**src/rtl/alu_sequencer.sv**
```systemverilog
// Sequencer for the calculator's W-bit ALU: operand capture, one-cycle ADD/SUB,
// 16-step shift-add MUL and restoring DIV, busy/done handshake, error flag and display value.
module alu_sequencer #(
    parameter int W = 16
) (
    input  logic           hz100,
    input  logic           reset,
    input  logic           clear,
    input  logic           load_a,
    input  logic           load_b,
    input  logic           equal,
    input  logic [3:0]     opcode,
    input  logic [W-1:0]   operand,
    output logic           busy,
    output logic           done,
    output logic           err,
    output logic [2*W-1:0] result,
    output logic [2*W-1:0] disp
);

    localparam logic [3:0] OP_ADD = 4'b0001;
    localparam logic [3:0] OP_SUB = 4'b0010;
    localparam logic [3:0] OP_DIV = 4'b0011;
    localparam logic [3:0] OP_MUL = 4'b0100;
    localparam logic [4:0] LAST_STEP = 5'd15;

    typedef enum logic [2:0] {
        ST_IDLE   = 3'd0,
        ST_HAVE_A = 3'd1,
        ST_HAVE_B = 3'd2,
        ST_READY  = 3'd3,
        ST_EXEC   = 3'd4
    } state_t;

    state_t         state_r, state_nx_s;
    logic [W-1:0]   a_r, b_r;
    logic           a_valid_r, b_valid_r;
    logic [3:0]     op_r;
    logic [4:0]     cnt_r;
    logic [2*W-1:0] acc_r, mcand_r;
    logic [W-1:0]   mplier_r, rem_r, quot_r;
    logic           busy_r, done_r, err_r;
    logic [2*W-1:0] result_r, disp_r;

    logic           load_a_s, load_b_s, start_s, step_s, finish_s, iter_op_s;
    logic [2*W-1:0] mul_acc_nx_s, result_nx_s;
    logic [W:0]     shifted_s, diff_s;
    logic [W-1:0]   rem_nx_s, quot_nx_s;
    logic           err_nx_s;

    assign iter_op_s = (op_r == OP_MUL) || ((op_r == OP_DIV) && (b_r != {W{1'b0}}));

    // One shift-add / restoring-subtract step and the value written on completion.
    always_comb begin
        mul_acc_nx_s = mplier_r[0] ? (acc_r + mcand_r) : acc_r;
        shifted_s    = {rem_r, quot_r[W-1]};
        diff_s       = shifted_s - {1'b0, b_r};
        rem_nx_s     = shifted_s[W-1:0];
        quot_nx_s    = {quot_r[W-2:0], 1'b0};
        if (!diff_s[W]) begin
            rem_nx_s  = diff_s[W-1:0];
            quot_nx_s = {quot_r[W-2:0], 1'b1};
        end else begin
            rem_nx_s  = shifted_s[W-1:0];
        end
        result_nx_s = {2*W{1'b0}};
        err_nx_s    = 1'b0;
        case (op_r)
            OP_ADD: result_nx_s = {{W{1'b0}}, a_r} + {{W{1'b0}}, b_r};
            OP_SUB: result_nx_s = {{W{1'b0}}, a_r} - {{W{1'b0}}, b_r};
            OP_MUL: result_nx_s = mul_acc_nx_s;
            OP_DIV: begin
                if (b_r == {W{1'b0}}) begin
                    err_nx_s = 1'b1;
                end else begin
                    result_nx_s = {{W{1'b0}}, quot_nx_s};
                end
            end
            default: err_nx_s = 1'b1;
        endcase
    end

    // Next-state and control decode; load_a > load_b > equal outside EXEC.
    always_comb begin
        state_nx_s = state_r;
        load_a_s   = 1'b0;
        load_b_s   = 1'b0;
        start_s    = 1'b0;
        step_s     = 1'b0;
        finish_s   = 1'b0;
        case (state_r)
            ST_EXEC: begin
                if (iter_op_s) begin
                    step_s = 1'b1;
                    if (cnt_r == LAST_STEP) begin
                        finish_s   = 1'b1;
                        state_nx_s = ST_READY;
                    end else begin
                        state_nx_s = ST_EXEC;
                    end
                end else begin
                    finish_s   = 1'b1;
                    state_nx_s = ST_READY;
                end
            end
            default: begin
                if (load_a) begin
                    load_a_s = 1'b1;
                    case (state_r)
                        ST_IDLE:   state_nx_s = ST_HAVE_A;
                        ST_HAVE_B: state_nx_s = ST_READY;
                        default:   state_nx_s = state_r;
                    endcase
                end else if (load_b) begin
                    load_b_s = 1'b1;
                    case (state_r)
                        ST_IDLE:   state_nx_s = ST_HAVE_B;
                        ST_HAVE_A: state_nx_s = ST_READY;
                        default:   state_nx_s = state_r;
                    endcase
                end else if (equal && (state_r == ST_READY) && a_valid_r && b_valid_r) begin
                    start_s    = 1'b1;
                    state_nx_s = ST_EXEC;
                end else begin
                    state_nx_s = state_r;
                end
            end
        endcase
    end

    // State register; clear aborts any operation immediately.
    always_ff @(posedge hz100) begin
        if (reset || clear) begin
            state_r <= ST_IDLE;
        end else begin
            state_r <= state_nx_s;
        end
    end

    // Operand, iteration and output registers.
    always_ff @(posedge hz100) begin
        if (reset || clear) begin
            a_r       <= {W{1'b0}};
            b_r       <= {W{1'b0}};
            a_valid_r <= 1'b0;
            b_valid_r <= 1'b0;
            op_r      <= 4'd0;
            cnt_r     <= 5'd0;
            acc_r     <= {2*W{1'b0}};
            mcand_r   <= {2*W{1'b0}};
            mplier_r  <= {W{1'b0}};
            rem_r     <= {W{1'b0}};
            quot_r    <= {W{1'b0}};
            busy_r    <= 1'b0;
            done_r    <= 1'b0;
            err_r     <= 1'b0;
            result_r  <= {2*W{1'b0}};
            disp_r    <= {2*W{1'b0}};
        end else begin
            done_r <= 1'b0;
            if (load_a_s) begin
                a_r       <= operand;
                a_valid_r <= 1'b1;
                disp_r    <= {{W{1'b0}}, operand};
            end
            if (load_b_s) begin
                b_r       <= operand;
                b_valid_r <= 1'b1;
                disp_r    <= {{W{1'b0}}, operand};
            end
            if (start_s) begin
                op_r     <= opcode;
                err_r    <= 1'b0;
                busy_r   <= 1'b1;
                cnt_r    <= 5'd0;
                acc_r    <= {2*W{1'b0}};
                mcand_r  <= {{W{1'b0}}, a_r};
                mplier_r <= b_r;
                rem_r    <= {W{1'b0}};
                quot_r   <= a_r;
            end
            if (step_s) begin
                acc_r    <= mul_acc_nx_s;
                mcand_r  <= {mcand_r[2*W-2:0], 1'b0};
                mplier_r <= {1'b0, mplier_r[W-1:1]};
                rem_r    <= rem_nx_s;
                quot_r   <= quot_nx_s;
                cnt_r    <= cnt_r + 5'd1;
            end
            if (finish_s) begin
                result_r <= result_nx_s;
                disp_r   <= result_nx_s;
                err_r    <= err_nx_s;
                done_r   <= 1'b1;
                busy_r   <= 1'b0;
            end
        end
    end

    assign busy   = busy_r;
    assign done   = done_r;
    assign err    = err_r;
    assign result = result_r;
    assign disp   = disp_r;

endmodule

```
**config.mk**
```make
export PLATFORM = ihp-sg13g2
export DESIGN_NAME = alu_sequencer
export DESIGN_NICKNAME = d
export VERILOG_FILES = /design/src/rtl/alu_sequencer.sv
export SDC_FILE = /design/constraint.sdc
export NUM_CORES = 1
export LEC_CHECK = 0
export BUFFER_PORTS_ARGS = -buffer_cell sg13g2_buf_4
export CAP_MARGIN = 20
export CORE_AREA = 20 20 183 308
export DETAILED_ROUTE_END_ITERATION = 8
export DIE_AREA = 0 0 203 328
export PLACE_DENSITY = 0.82
export SYNTH_ARGS = -nofsm -noshare
export SYNTH_HDL_FRONTEND = slang
export SYNTH_SLANG_ARGS = --single-unit
export TNS_END_PERCENT = 1
```
**constraint.sdc**
```tcl
create_clock -name hz100 -period 2.3 [get_ports hz100]
set_input_delay 0.46 -clock hz100 [delete_from_list [all_inputs] [get_ports hz100]]
set_output_delay 0.46 -clock hz100 [all_outputs]
set_load 0.01 [all_outputs]
```
## Word level (Yosys, flattened, before mapping)

Cells that the tools add are included.

- $add $sub $neg: 5
- Equal/unequal tests: 11
- Mux-type cells: 47
- Reductions and logical operators: 17

Operators with widths:

| kind | number |
|---|---|
| 32-bit 2-to-1 mux | 8 |
| 32-bit one-hot mux with 4 select lines | 1 |
| 16-bit 2-to-1 mux | 6 |
| 32-bit adder | 1 |
| 15-bit 2-to-1 mux | 2 |
| 1-bit 2-to-1 mux | 19 |
| 3-bit 2-to-1 mux | 6 |
| 16-bit by 16-bit adder with 17-bit output | 1 |
| 16-bit by 16-bit subtractor with 17-bit output | 1 |
| 17-bit by 16-bit subtractor with 17-bit output | 1 |
| 16-bit zero test | 1 |
| 16-bit nonzero test | 1 |
| 3-bit one-hot mux with 2 select lines | 2 |
| 5-bit 2-to-1 mux | 2 |
| 4-bit by 2-bit equality test with 1-bit output (second input constant) | 2 |
| 3-bit by 2-bit equality test with 1-bit output (second input constant) | 2 |
| 5-bit by 1-bit adder with 5-bit output (second input constant) | 1 |
| 5-bit by 4-bit equality test with 1-bit output (second input constant) | 1 |
| 5-bit by 2-bit inequality test with 1-bit output (second input constant) | 1 |
| 4-bit by 1-bit equality test with 1-bit output (second input constant) | 1 |
| 4-bit by 3-bit equality test with 1-bit output (second input constant) | 1 |
| 1-bit logical AND | 4 |
| 4-bit by 1-bit inequality test with 1-bit output (second input constant) | 1 |
| 2-bit nonzero test | 2 |
| 10 further kinds | 12 |

- Bits in registers: 225
- Output and inout bits: 67
- Logic and storage cells: 99

## Logic depth before layout (Yosys ltp)

Gate-level depths: netlist (run 1).

- Depth after elaboration: 10
- Depth in mapped cells: 17
- Mapped depth without buffers: 12

## Least setup slack after synthesis (run 1)

OpenSTA, ideal clock, no wires.

- Kind: reg-to-reg
- From: register acc_r[2]
- To: register disp_r[9] (netlist: disp[9])
- Setup time: 127 ps
- Arrival: 1953 ps
- Data required time: 2173 ps
- Setup slack: 220 ps
- Cell stages (with the launch flop): 17
- Clock period less this slack: 2080 ps
- Cell sequence: dfrbpq_1 -> buf_1 -> nand2_1 -> a221oi_1 -> o21ai_1 -> buf_2 -> o21ai_1 -> buf_2 -> o21ai_1 -> a21o_1 -> buf_2 -> a221oi_1 -> nand3b_1 -> xnor2_1 -> mux2_1 -> a221oi_1 -> o21ai_1

- Cells in the longest elaborated chain, start to end: 4

Ends and longest elaborated chain:

| what | RTL line | RTL |
|---|---|---|
| from (decl) | 40 | `logic [2*W-1:0] acc_r, mcand_r;` |
| from (signal assigned) | 149 | `acc_r <= {2*W{1'b0}};` |
| from (signal assigned) | 176 | `acc_r <= {2*W{1'b0}};` |
| from (signal assigned) | 183 | `acc_r <= mul_acc_nx_s;` |
| 32-bit adder | 55 | `mul_acc_nx_s = mplier_r[0] ? (acc_r + mcand_r) : acc_r;` |
| 32-bit 2-to-1 mux | 55 |  |
| 32-bit one-hot mux with 4 select lines | 68 | `case (op_r)` |
| 32-bit 2-to-1 mux | 190 | `if (finish_s) begin` |
| to (signal assigned) | 164 | `disp_r <= {{W{1'b0}}, operand};` |
| to (signal assigned) | 169 | `disp_r <= {{W{1'b0}}, operand};` |
| to (signal assigned) | 192 | `disp_r <= result_nx_s;` |
| to (decl) | 43 | `logic [2*W-1:0] result_r, disp_r;` |

No other way between the ends.
A chain may end at the register's enable or synchronous reset.

## Worst setup path in the final report (run 1)

- From: register mcand_r[1]
- To: register disp_r[9] (netlist: disp[9])

- Cells in the longest elaborated chain, start to end: 4

Ends and longest elaborated chain:

| what | RTL line | RTL |
|---|---|---|
| from (decl) | 40 |  |
| from (signal assigned) | 150 | `mcand_r <= {2*W{1'b0}};` |
| from (signal assigned) | 177 | `mcand_r <= {{W{1'b0}}, a_r};` |
| from (signal assigned) | 184 | `mcand_r <= {mcand_r[2*W-2:0], 1'b0};` |
| 32-bit adder | 55 |  |
| 32-bit 2-to-1 mux | 55 |  |
| 32-bit one-hot mux with 4 select lines | 68 |  |
| 32-bit 2-to-1 mux | 190 |  |

No other way between the ends.

==> run_results.csv, run 1 <==
group,metric,value,unit
drt,ant_nets,0,
critical_path,arrival,2560,ps
drt,routed_wirelength,72130,µm
floorplan,die_x,203,µm
floorplan,die_y,328,µm
job,cap_violations,0,
synth,synthTopCellsByCount,"nand2_1, dfrbpq_1, a21oi_1",
placed_design,portBuffers,92,
power,p_sw,1651,µW
clock_tree,cts_hold_buf,0,
sta,rsz0062_at_grt,"true",
hold_path,min-delay-start,"disp[27]$_SDFFE_PP0P_",
grt,grt_pass1_vias,15090,
drt,via_per_inst,6.630,
sta,drv_slew,0,
synth,netlist_area,28380,µm²
placed_design,hpwl,57070,µm
clock_tree,cts_tree,"built",
critical_path,path_class,"reg2reg",
clock_tree,cts_root_buffer,"buf_16",
cells_and_area,areaGrowthSynthToFinish,19.70,%
grt,grt-ovfl-total,0,
drt,drc,0,
sta,slew_headroom,82.59,%
sta,hold_viol_final,0,
critical_path,cp_max_fo,4,
clock_tree,cts_made_buffers,38,
cells_and_area,nets,2566,
drt,vias,16860,
sta,setup_viol,7,
power,comb_power_share,5.5,%
sta,min_period_over_period,105.4,%
clock_tree,clock_latency,260,ps
power,ir_drop,6.244,mV
critical_path,worstSetupStartpointType,"flop",
floorplan,rows,75,
placed_design,place.gp.congestion,0.5254,
synth,ys_top_cells_by_area,"dfrbpq_1, nand2_1, a21oi_1",
power,cellPowerDensity,290.2,nW/µm²
sta,fmax,412.7,MHz
grt,grt_pass1_wl,108800,µm
grt,grt_use_total,14.13,%
power,switching_share,16.75,%
grt,antenna_found_initial,0,
clock_tree,cts.clk_slew.worst_paths,30,ps
clock_tree,htreeDepth,3,
cells_and_area,drive_gt1_share,10.26,%
synth,synth_ff_type,"dfrbpq_1",
synth,avgSynthCellArea,13.41,µm²
sta,fin_crit,2423,ps
floorplan,die_area,66580,µm²
sta,fin_ws,-123.2,ps
synth,synth_most_common_cell,"nand2_1",
synth,ys_warn_count,1,
floorplan,core,46130,µm²
critical_path,r2r-start,"mcand_r[1]$_SDFFE_PP0P_",
cells_and_area,multi_input_area,14760,µm²
cells_and_area,nFillCells,2134,
power,p_clk_share,40.0,%
synth,synth_seq_cells,225,
synth,yosys.cell_types.count,38,
clock_tree,clk_path_buf_depth,3,
power,power.internal,8207,µW
drt,wl_per_cell,28.36,µm
status,violations,"negative setup slack",
critical_path,crit_required,2440,ps
sta,clock_skew,9.920,ps
critical_path,startpoint,"mcand_r[1]$_SDFFE_PP0P_",
sta,tightest_slew,436.6,ps
cells_and_area,regArea,11040,µm²
drt,drt_first_pass_iters,5,
clock_tree,cts.sink_count,225,
floorplan,io_pins,93,
floorplan,taps,0,
critical_path,cp-end-kind,"flop",
grt,grt_max_degree,9,
floorplan,floorplan.initialDensity,61.53,%
sta,finalSetupTns,-323.6,ps
drt,drt-initial-drc-count,1486,
power,seq_power_share,54.5,%
hold_path,min_path_type,"reg2reg",
status,status,"finished with violations",
synth,synth_top_area_cell,"dfrbpq_1",
sta,whs,287.0,ps
power,power_leakage,0.9698,µW
synth,seq_area_frac_synth,38.84,%
sta,drv_fanout,0,
cells_and_area,diodes,0,
synth,yosysTopAreaCellShare,38.84,%
synth,synthCells,2117,
registers in the layout, summed over array words and instances (netlist names):
register and count:
acc_r 32, disp 32, mcand_r 32, result 32, a_r 16, b_r 16
mplier_r 16, quot_r 16, rem_r 16, cnt_r 5, op_r 4, state_r 3
a_valid_r 1, b_valid_r 1, busy 1, done 1, err 1
per-layer routing:
metal	track usage (%)	routed length (µm)	vias up	part of all wire, %
Metal1	-	-	7934	-
Metal2	39.70	36780	7681	51
Metal3	15.87	23660	1225	33
Metal4	4.309	11580	20	16
Metal5	0	118	-	0.16
worst max-delay path, cell delays in order, from the launching register on:
cell	delay (ps)
dfrbpq_1	200
nand2_1	100
a221oi_1	180
buf_2	120
o21ai_1	130
o21ai_1	140
buf_2	120
o21ai_1	100
a21o_1	150
a221oi_1	140
nand3b_1	120
xnor2_1	110
mux2_1	220
a221oi_1	270
buf_2	160
o21ai_1	60
metrics by stage:
step | setup slack [ps] | std cells | util, % | cell area, µm² | power, µW
after floorplan | 220.4 | 2341 | - | 30010 | 5757
after global placement | -32.13 | 2483 | 68.85 | 31760 | 5913
after detailed placement | -91.57 | 2484 | 68.86 | 31770 | 5926
after CTS | 0.2660 | 2530 | 73.07 | 33710 | 9829
after global routing | -238.3 | 2543 | 73.64 | 33970 | 10050
final | -123.2 | 2543 | 73.64 | 33970 | 9860
power by group through the flow:
stage,registers [µW],logic (µW),clock network [µW]
2_1_floorplan,5400,360,0
3_3_place_gp,5410,502,0
3_5_place_dp,5410,514,0
4_1_cts,5370,521,3940
5_1_grt,5370,590,4090
6_report,5370,543,3940
layout by cell type, fill, tap and decap left out, types with 36 or more instances in the layout:
cell type and n:
nand2_1 296, buf_1 261, tiehi 225, dfrbpq_1 214, a21oi_1 204, o21ai_1 195, nor2_1 187, nand3_1 119
buf_4 100, inv_1 78, xnor2_1 76, buf_2 55, a22oi_1 53, a221oi_1 47, buf_16 42, a21o_1 41
nand2b_1 39, and2_1 37, nor3_1 36, xor2_1 36
area by class of cell:
cell class                      instances  share of cell area, %
Clock buffer                           42                  5.608
Clock inverter                          1                0.01602
Inverter                               78                  1.255
Multi-Input combinational cell       1541                  43.45
Sequential cell                       225                  32.50
Tie cell                              225                  4.807
Timing Repair Buffer                  431                  12.36
worst paths after layout:
path	endpoint	slack (ps)	depth (start not counted)
worst min register to register	disp[27]$_SDFFE_PP0P_	290	2
worst max register to register	disp[9]$_SDFFE_PP0P_	-120	15
worst max-delay path	disp[9]$_SDFFE_PP0P_	-120	15
worst min-delay path	disp[27]$_SDFFE_PP0P_	290	2
kinds of logic after synthesis:
family,after synthesis,synth area share [%]
buf+inv,350,9.570
mux,13,0.8375
simple gates,864,25.55
flops,225,38.84
xor+xnor,112,5.728
other cells,1,0.02557
compound gates,552,19.45
timing repair:
item | in CTS | in global routing
gates resized for setup | 2 | 46
setup buffers | 3 | 13
pin swaps | 6 | 43
setup endpoints to repair | 19 | 103
gates cloned | 0 | 0
(Power assumes the default switching activity.)
==> run 2, diff against run 1 <==
--- a/config.mk
+++ b/config.mk
@@ -7,9 +7,9 @@
 export LEC_CHECK = 0
 export BUFFER_PORTS_ARGS = -buffer_cell sg13g2_buf_4
 export CAP_MARGIN = 20
-export CORE_AREA = 20 20 183 308
+export CORE_AREA = 18 18 223 247
 export DETAILED_ROUTE_END_ITERATION = 8
-export DIE_AREA = 0 0 203 328
+export DIE_AREA = 0 0 241 265
 export PLACE_DENSITY = 0.82
 export SYNTH_ARGS = -nofsm -noshare
 export SYNTH_HDL_FRONTEND = slang
==> run 2 against run 1 <==
Net effect: the run now ends clean; sequential share of layout area increased by 0.38 points; setup slack improved by 140 ps; critical path depth decreased by 2; clock power down 8.6%; first-iteration DRC count decreased by 4.4%; final cell count decreased by 0.90%; routed wire length shrank 4.8%; fmax up 6.1%.
==> run_results.csv, run 2 (synthesized netlist as in run 1, its figures left out) <==
group,metric,value,unit
clock_tree,htreeDepth,3,
clock_tree,cts_hold_buf,0,
drt,vias,16300,
clock_tree,clk_path_buf_depth,3,
clock_tree,cts_tree,"built",
critical_path,max_stage_delay,260,ps
sta,setup_viol,0,
cells_and_area,areaGrowthSynthToFinish,18.38,%
cells_and_area,nFillCells,2176,
grt,grt_use_total,13.79,%
clock_tree,cts.sink_count,225,
critical_path,slowest_stage,"a221oi_1",
critical_path,cp-end-kind,"flop",
critical_path,arrival,2450,ps
job,cap_violations,0,
sta,hold_viol_final,0,
floorplan,die_area,63870,µm²
floorplan,floorplan.initialDensity,61.20,%
clock_tree,clock_latency,300,ps
sta,fin_crit,2284,ps
grt,grt_pass1_vias,14870,
grt,grt_pass1_wl,103600,µm
drt,ant_nets,0,
placed_design,place.gp.congestion,0.5420,
sta,slew_headroom,75.85,%
drt,drc,0,
cells_and_area,multi_input_area,14860,µm²
drt,via_per_inst,6.469,
sta,min_period_over_period,99.31,%
cells_and_area,mostFrequentLayoutCells,"nand2_1, buf_1, tiehi, dfrbpq_1, a21oi_1",
drt,drt_first_pass_iters,5,
power,ir_drop,8.767,mV
floorplan,rows,60,
critical_path,crit_required,2470,ps
grt,grt_max_degree,9,
cells_and_area,fin_area,33600,µm²
hold_path,min_path_type,"reg2reg",
critical_path,cp_max_fo,5,
clock_tree,cts.clk_slew.worst_paths,30,ps
critical_path,path_class,"reg2reg",
placed_design,postPlaceCellArea,31310,µm²
grt,grt-ovfl-total,0,
cells_and_area,final_common_cell,"nand2_1",
placed_design,hpwl,53890,µm
power,cellPowerDensity,282.9,nW/µm²
sta,drv_slew,0,
cells_and_area,drive_gt1_share,10.44,%
sta,drv_fanout,0,
drt,drt-initial-drc-count,1420,
cells_and_area,nets,2543,
critical_path,path_cells,"nand2_2 -> a221oi_1 -> o21ai_1 -> o21ai_1 -> buf_1 -> a21oi_1 -> a21o_1 -> a221oi_1 -> nand3b_1 -> xnor2_1 -> mux2_1 -> a221oi_1 -> o21ai_1",
sta,fmax,437.8,MHz
sta,tightest_slew,605.5,ps
placed_design,portBuffers,92,
floorplan,core,46380,µm²
placed_design,dp_cells,2442,
drt,wl_per_cell,27.25,µm
cells_and_area,layoutNonFillerInstCount,2520,
floorplan,taps,0,
power,p_total,9505,µW
floorplan,io_pins,93,
grt,antenna_found_initial,0,
status,status,"complete, no violations",
cells_and_area,regArea,11050,µm²
clock_tree,cts_made_buffers,38,
sta,fin_ws,15.94,ps
floorplan,die_x,241,µm
critical_path,cpLargestDelayFamily,"compound AO/OA/AOI/OAI gates",
floorplan,die_y,265,µm
critical_path,worstSetupStartpointType,"flop",
drt,routed_wirelength,68680,µm
critical_path,cp.buffers_inverters,1,
power,power_leakage,0.9973,µW
placed_design,place_ws,-46.09,ps
cells_and_area,diodes,0,
sta,rsz0062_at_grt,"true",
sta,clock_skew,11.46,ps
cells_and_area,utilization,72.45,%
clock_tree,cts_root_buffer,"buf_8",
-- run 2: changes by cell type in the layout (fill, tap and decap cells not counted), sizes merged --
| cell | delta |
|---|---|
| buf | -23 |
-- run 2: tightest hold or removal path, stage by stage (launching register included) --
cell and delay [ps]:
dfrbpq_1 170, nand2_1 40, o21ai_1 40
-- run 2: repair_timing --
item	CTS	global route
endpoints found under the setup margin	39	136
resized for setup	5	71
setup buffers	2	33
pin swaps	8	47
-- run 2: path summary, 6_finish.rpt --
kind                              start                     to  slack, ps  depth (start not counted)
setup / recovery  acc_r[2]$_SDFFE_PP0P_   disp[9]$_SDFFE_PP0P_         20                         13
hold / removal    rem_r[9]$_SDFFE_PP0P_  rem_r[9]$_SDFFE_PP0P_        290                          2
setup reg to reg  acc_r[2]$_SDFFE_PP0P_   disp[9]$_SDFFE_PP0P_         20                         13
hold reg to reg   rem_r[9]$_SDFFE_PP0P_  rem_r[9]$_SDFFE_PP0P_        290                          2
-- run 2: layout make-up --
| cell class | count | share of cell area (%) |
|---|---|---|
| Inverter | 78 | 1.269 |
| Sequential cell | 225 | 32.88 |
| Clock inverter | 1 | 0.01620 |
| Timing Repair Buffer | 408 | 11.67 |
| Clock buffer | 42 | 5.087 |
| Tie cell | 225 | 4.860 |
| Multi-Input combinational cell | 1541 | 44.22 |
-- run 2: power breakdown --
| group | switching, µW | internal, µW | total, µW |
|---|---|---|---|
| Sequential | 24.9 | 5350 | 5370 |
| Clock | 1230 | 2370 | 3600 |
| Combinational | 333 | 200 | 534 |
-- run 2: layer usage --
metal	wire (µm)	global-route usage, %	up-vias
Metal5	84	0	-
Metal4	6653	1.259	13
Metal3	26920	19.17	951
Metal2	35020	36.92	7457
Metal1	-	-	7881
-- run 2: stage by stage --
stage	hold slack, ps	setup TNS, ps
final	285.7	0
after detailed placement	278.3	-567.1
after global placement	273.2	-14.91
after CTS	290.4	-27.10
after global routing	303.6	-1392
after floorplan	262.5	0
==> run 3, diff against run 2 <==
--- a/config.mk
+++ b/config.mk
@@ -11,6 +11,7 @@
 export DETAILED_ROUTE_END_ITERATION = 8
 export DIE_AREA = 0 0 241 265
 export PLACE_DENSITY = 0.82
+export REMOVE_ABC_BUFFERS = 1
 export SYNTH_ARGS = -nofsm -noshare
 export SYNTH_HDL_FRONTEND = slang
 export SYNTH_SLANG_ARGS = --single-unit
==> run 3 against run 2 <==
Net effect: final area down 1.9%; setup slack better by 5.3 ps; routed wire length down 6.8%; sequential cell count unchanged; via count down 2.2%; non-clock buffer count down 55; worst hold slack about the same; sequential power about the same.
==> run_results.csv, run 3 (synthesized netlist as in run 1, its figures left out) <==
group,metric,value,unit
sta,clock_skew,13.50,ps
drt,wl_per_cell,25.96,µm
power,cellPowerDensity,288.3,nW/µm²
placed_design,place.gp.congestion,0.4973,
drt,drc,0,
grt,globalRoutemetal4Util,0.5881,%
placed_design,dp_cells,2408,
power,p_sw,1597,µW
clock_tree,cts_root_buffer,"buf_8",
grt,grt-ovfl-total,0,
drt,drt-initial-drc-count,1399,
grt,grt_max_degree,9,
power,p_total,9501,µW
critical_path,worstSetupStartpointType,"flop",
drt,routed_wirelength,64000,µm
clock_tree,cts_tree,"built",
floorplan,io_pins,93,
floorplan,die_y,265,µm
sta,tightest_slew,567.9,ps
grt,grt.busiest_layer,"Metal2",
floorplan,die_x,241,µm
placed_design,portBuffers,92,
grt,grt_use_total,12.91,%
placed_design,hpwl,50050,µm
job,cap_violations,0,
critical_path,startpoint,"mcand_r[2]$_SDFFE_PP0P_",
critical_path,path_class,"reg2reg",
power,ir_drop,7.602,mV
cells_and_area,nets,2488,
critical_path,cp-end-kind,"flop",
cells_and_area,areaGrowthSynthToFinish,16.12,%
critical_path,r2r-start,"mcand_r[2]$_SDFFE_PP0P_",
floorplan,core,46380,µm²
sta,hold_viol_final,0,
power,p_clk_share,38.1,%
clock_tree,cts.sink_count,225,
drt,via_per_inst,6.467,
drt,vias,15940,
critical_path,cp_max_fo,6,
sta,slew_headroom,77.35,%
critical_path,crit_required,2470,ps
cells_and_area,drive_gt1_share,9.128,%
sta,fin_crit,2279,ps
power,power_leakage,1.028,µW
cells_and_area,diodes,0,
power,seq_power_share,56.5,%
sta,rsz0062_at_grt,"true",
drt,ant_nets,0,
drt,drt_first_pass_iters,5,
status,status,"complete, no violations",
floorplan,rows,60,
grt,grtUsagemetal2,35.53,%
clock_tree,cts_made_buffers,38,
hold_path,min-delay-start,"disp[18]$_SDFFE_PP0P_",
power,comb_power_share,5.4,%
floorplan,taps,0,
sta,min_period_over_period,99.08,%
grt,antenna_found_initial,0,
sta,drv_slew,0,
clock_tree,htreeDepth,3,
grt,grt_pass1_vias,14430,
grt,metal3_usage,17.63,%
sta,drv_fanout,0,
grt,grt_pass1_wl,98160,µm
cells_and_area,mostFrequentLayoutCells,"nand2_1, tiehi, dfrbpq_1, buf_1, a21oi_1",
floorplan,floorplan.initialDensity,61.20,%
sta,setup_viol,0,
power,switching_share,16.80,%
clock_tree,clock_latency,300,ps
cells_and_area,layoutNonFillerInstCount,2465,
clock_tree,clk_path_buf_depth,3,
floorplan,die_area,63870,µm²
clock_tree,cts.clk_slew.worst_paths,30,ps
power,power.internal,7903,µW
hold_path,min_path_type,"reg2reg",
cells_and_area,final_common_cell,"nand2_1",
sta,fmax,438.8,MHz
clock_tree,cts_hold_buf,0,
critical_path,arrival,2450,ps
==> run 3: cell count changes in the layout (fill, tap and decap cells not counted), sizes merged <==
cell / delta
buf: -55
==> run 3: power by group through the flow <==
stage	combinational, µW	sequential, µW	clock [µW]
after floorplan	297	5410	0
after global placement	479	5410	0
after detailed placement	492	5410	0
after CTS	495	5370	3620
after global routing	562	5370	3770
final	512	5370	3620
==> run 3: metrics by stage <==
step	hold slack [ps]	TNS, ps	setup WS, ps	utilization [%]	cell area (µm²)
6_report	285.7	0	21.21	71.06	32960
5_1_grt	296.4	-1569	-163.5	71.06	32960
4_1_cts	286.5	0	0.4952	70.62	32750
3_5_place_dp	279.3	-316.6	-72.85	66.89	31020
3_3_place_gp	274.0	0	49.54	66.89	31020
2_1_floorplan	262.5	-305700	-2355	-	27720
==> run 3: worst paths after layout <==
| path | slack [ps] | depth (start not counted) | endpoint |
|---|---|---|---|
| worst max-delay path | 20 | 15 | disp[9]$_SDFFE_PP0P_ |
| worst min-delay path | 290 | 2 | disp[18]$_SDFFE_PP0P_ |
| worst max register to register | 20 | 15 | disp[9]$_SDFFE_PP0P_ |
| worst min register to register | 290 | 2 | disp[18]$_SDFFE_PP0P_ |
==> run 3: critical path, stage by stage (launching register included) <==
cell and delay, ps:
dfrbpq_2 220, nand2_2 60, a221oi_1 150, buf_2 120, o21ai_1 70, buf_2 110
o21ai_1 170, buf_2 140, nand2_1 70, a21o_1 150, a221oi_1 130, nand3b_1 110
xnor2_1 140, mux2_1 200, a221oi_1 210, o21ai_1 80
==> run 3: final cells by class <==
cell class              instances  area (µm²)
inverters                      78       426.4
repair buffers                353        3417
clock inverters                 1       5.443
fillers                      2198       13420
multi-input cells            1541       14720
flip-flops and latches        225       11040
tie cells                     225        1633
clock buffers                  42        1709
==> run 3: layer usage <==
layer,up-vias,wire [µm]
Metal5,-,94
Metal4,16,5311
Metal3,867,24950
Metal2,7284,33650
Metal1,7773,-
==> run 3: timing repair <==
action | 4_1_cts | 5_1_grt
gates resized for setup | 0 | 32
setup buffers | 2 | 12
pin swaps | 2 | 23
endpoints found under the setup margin | 10 | 84
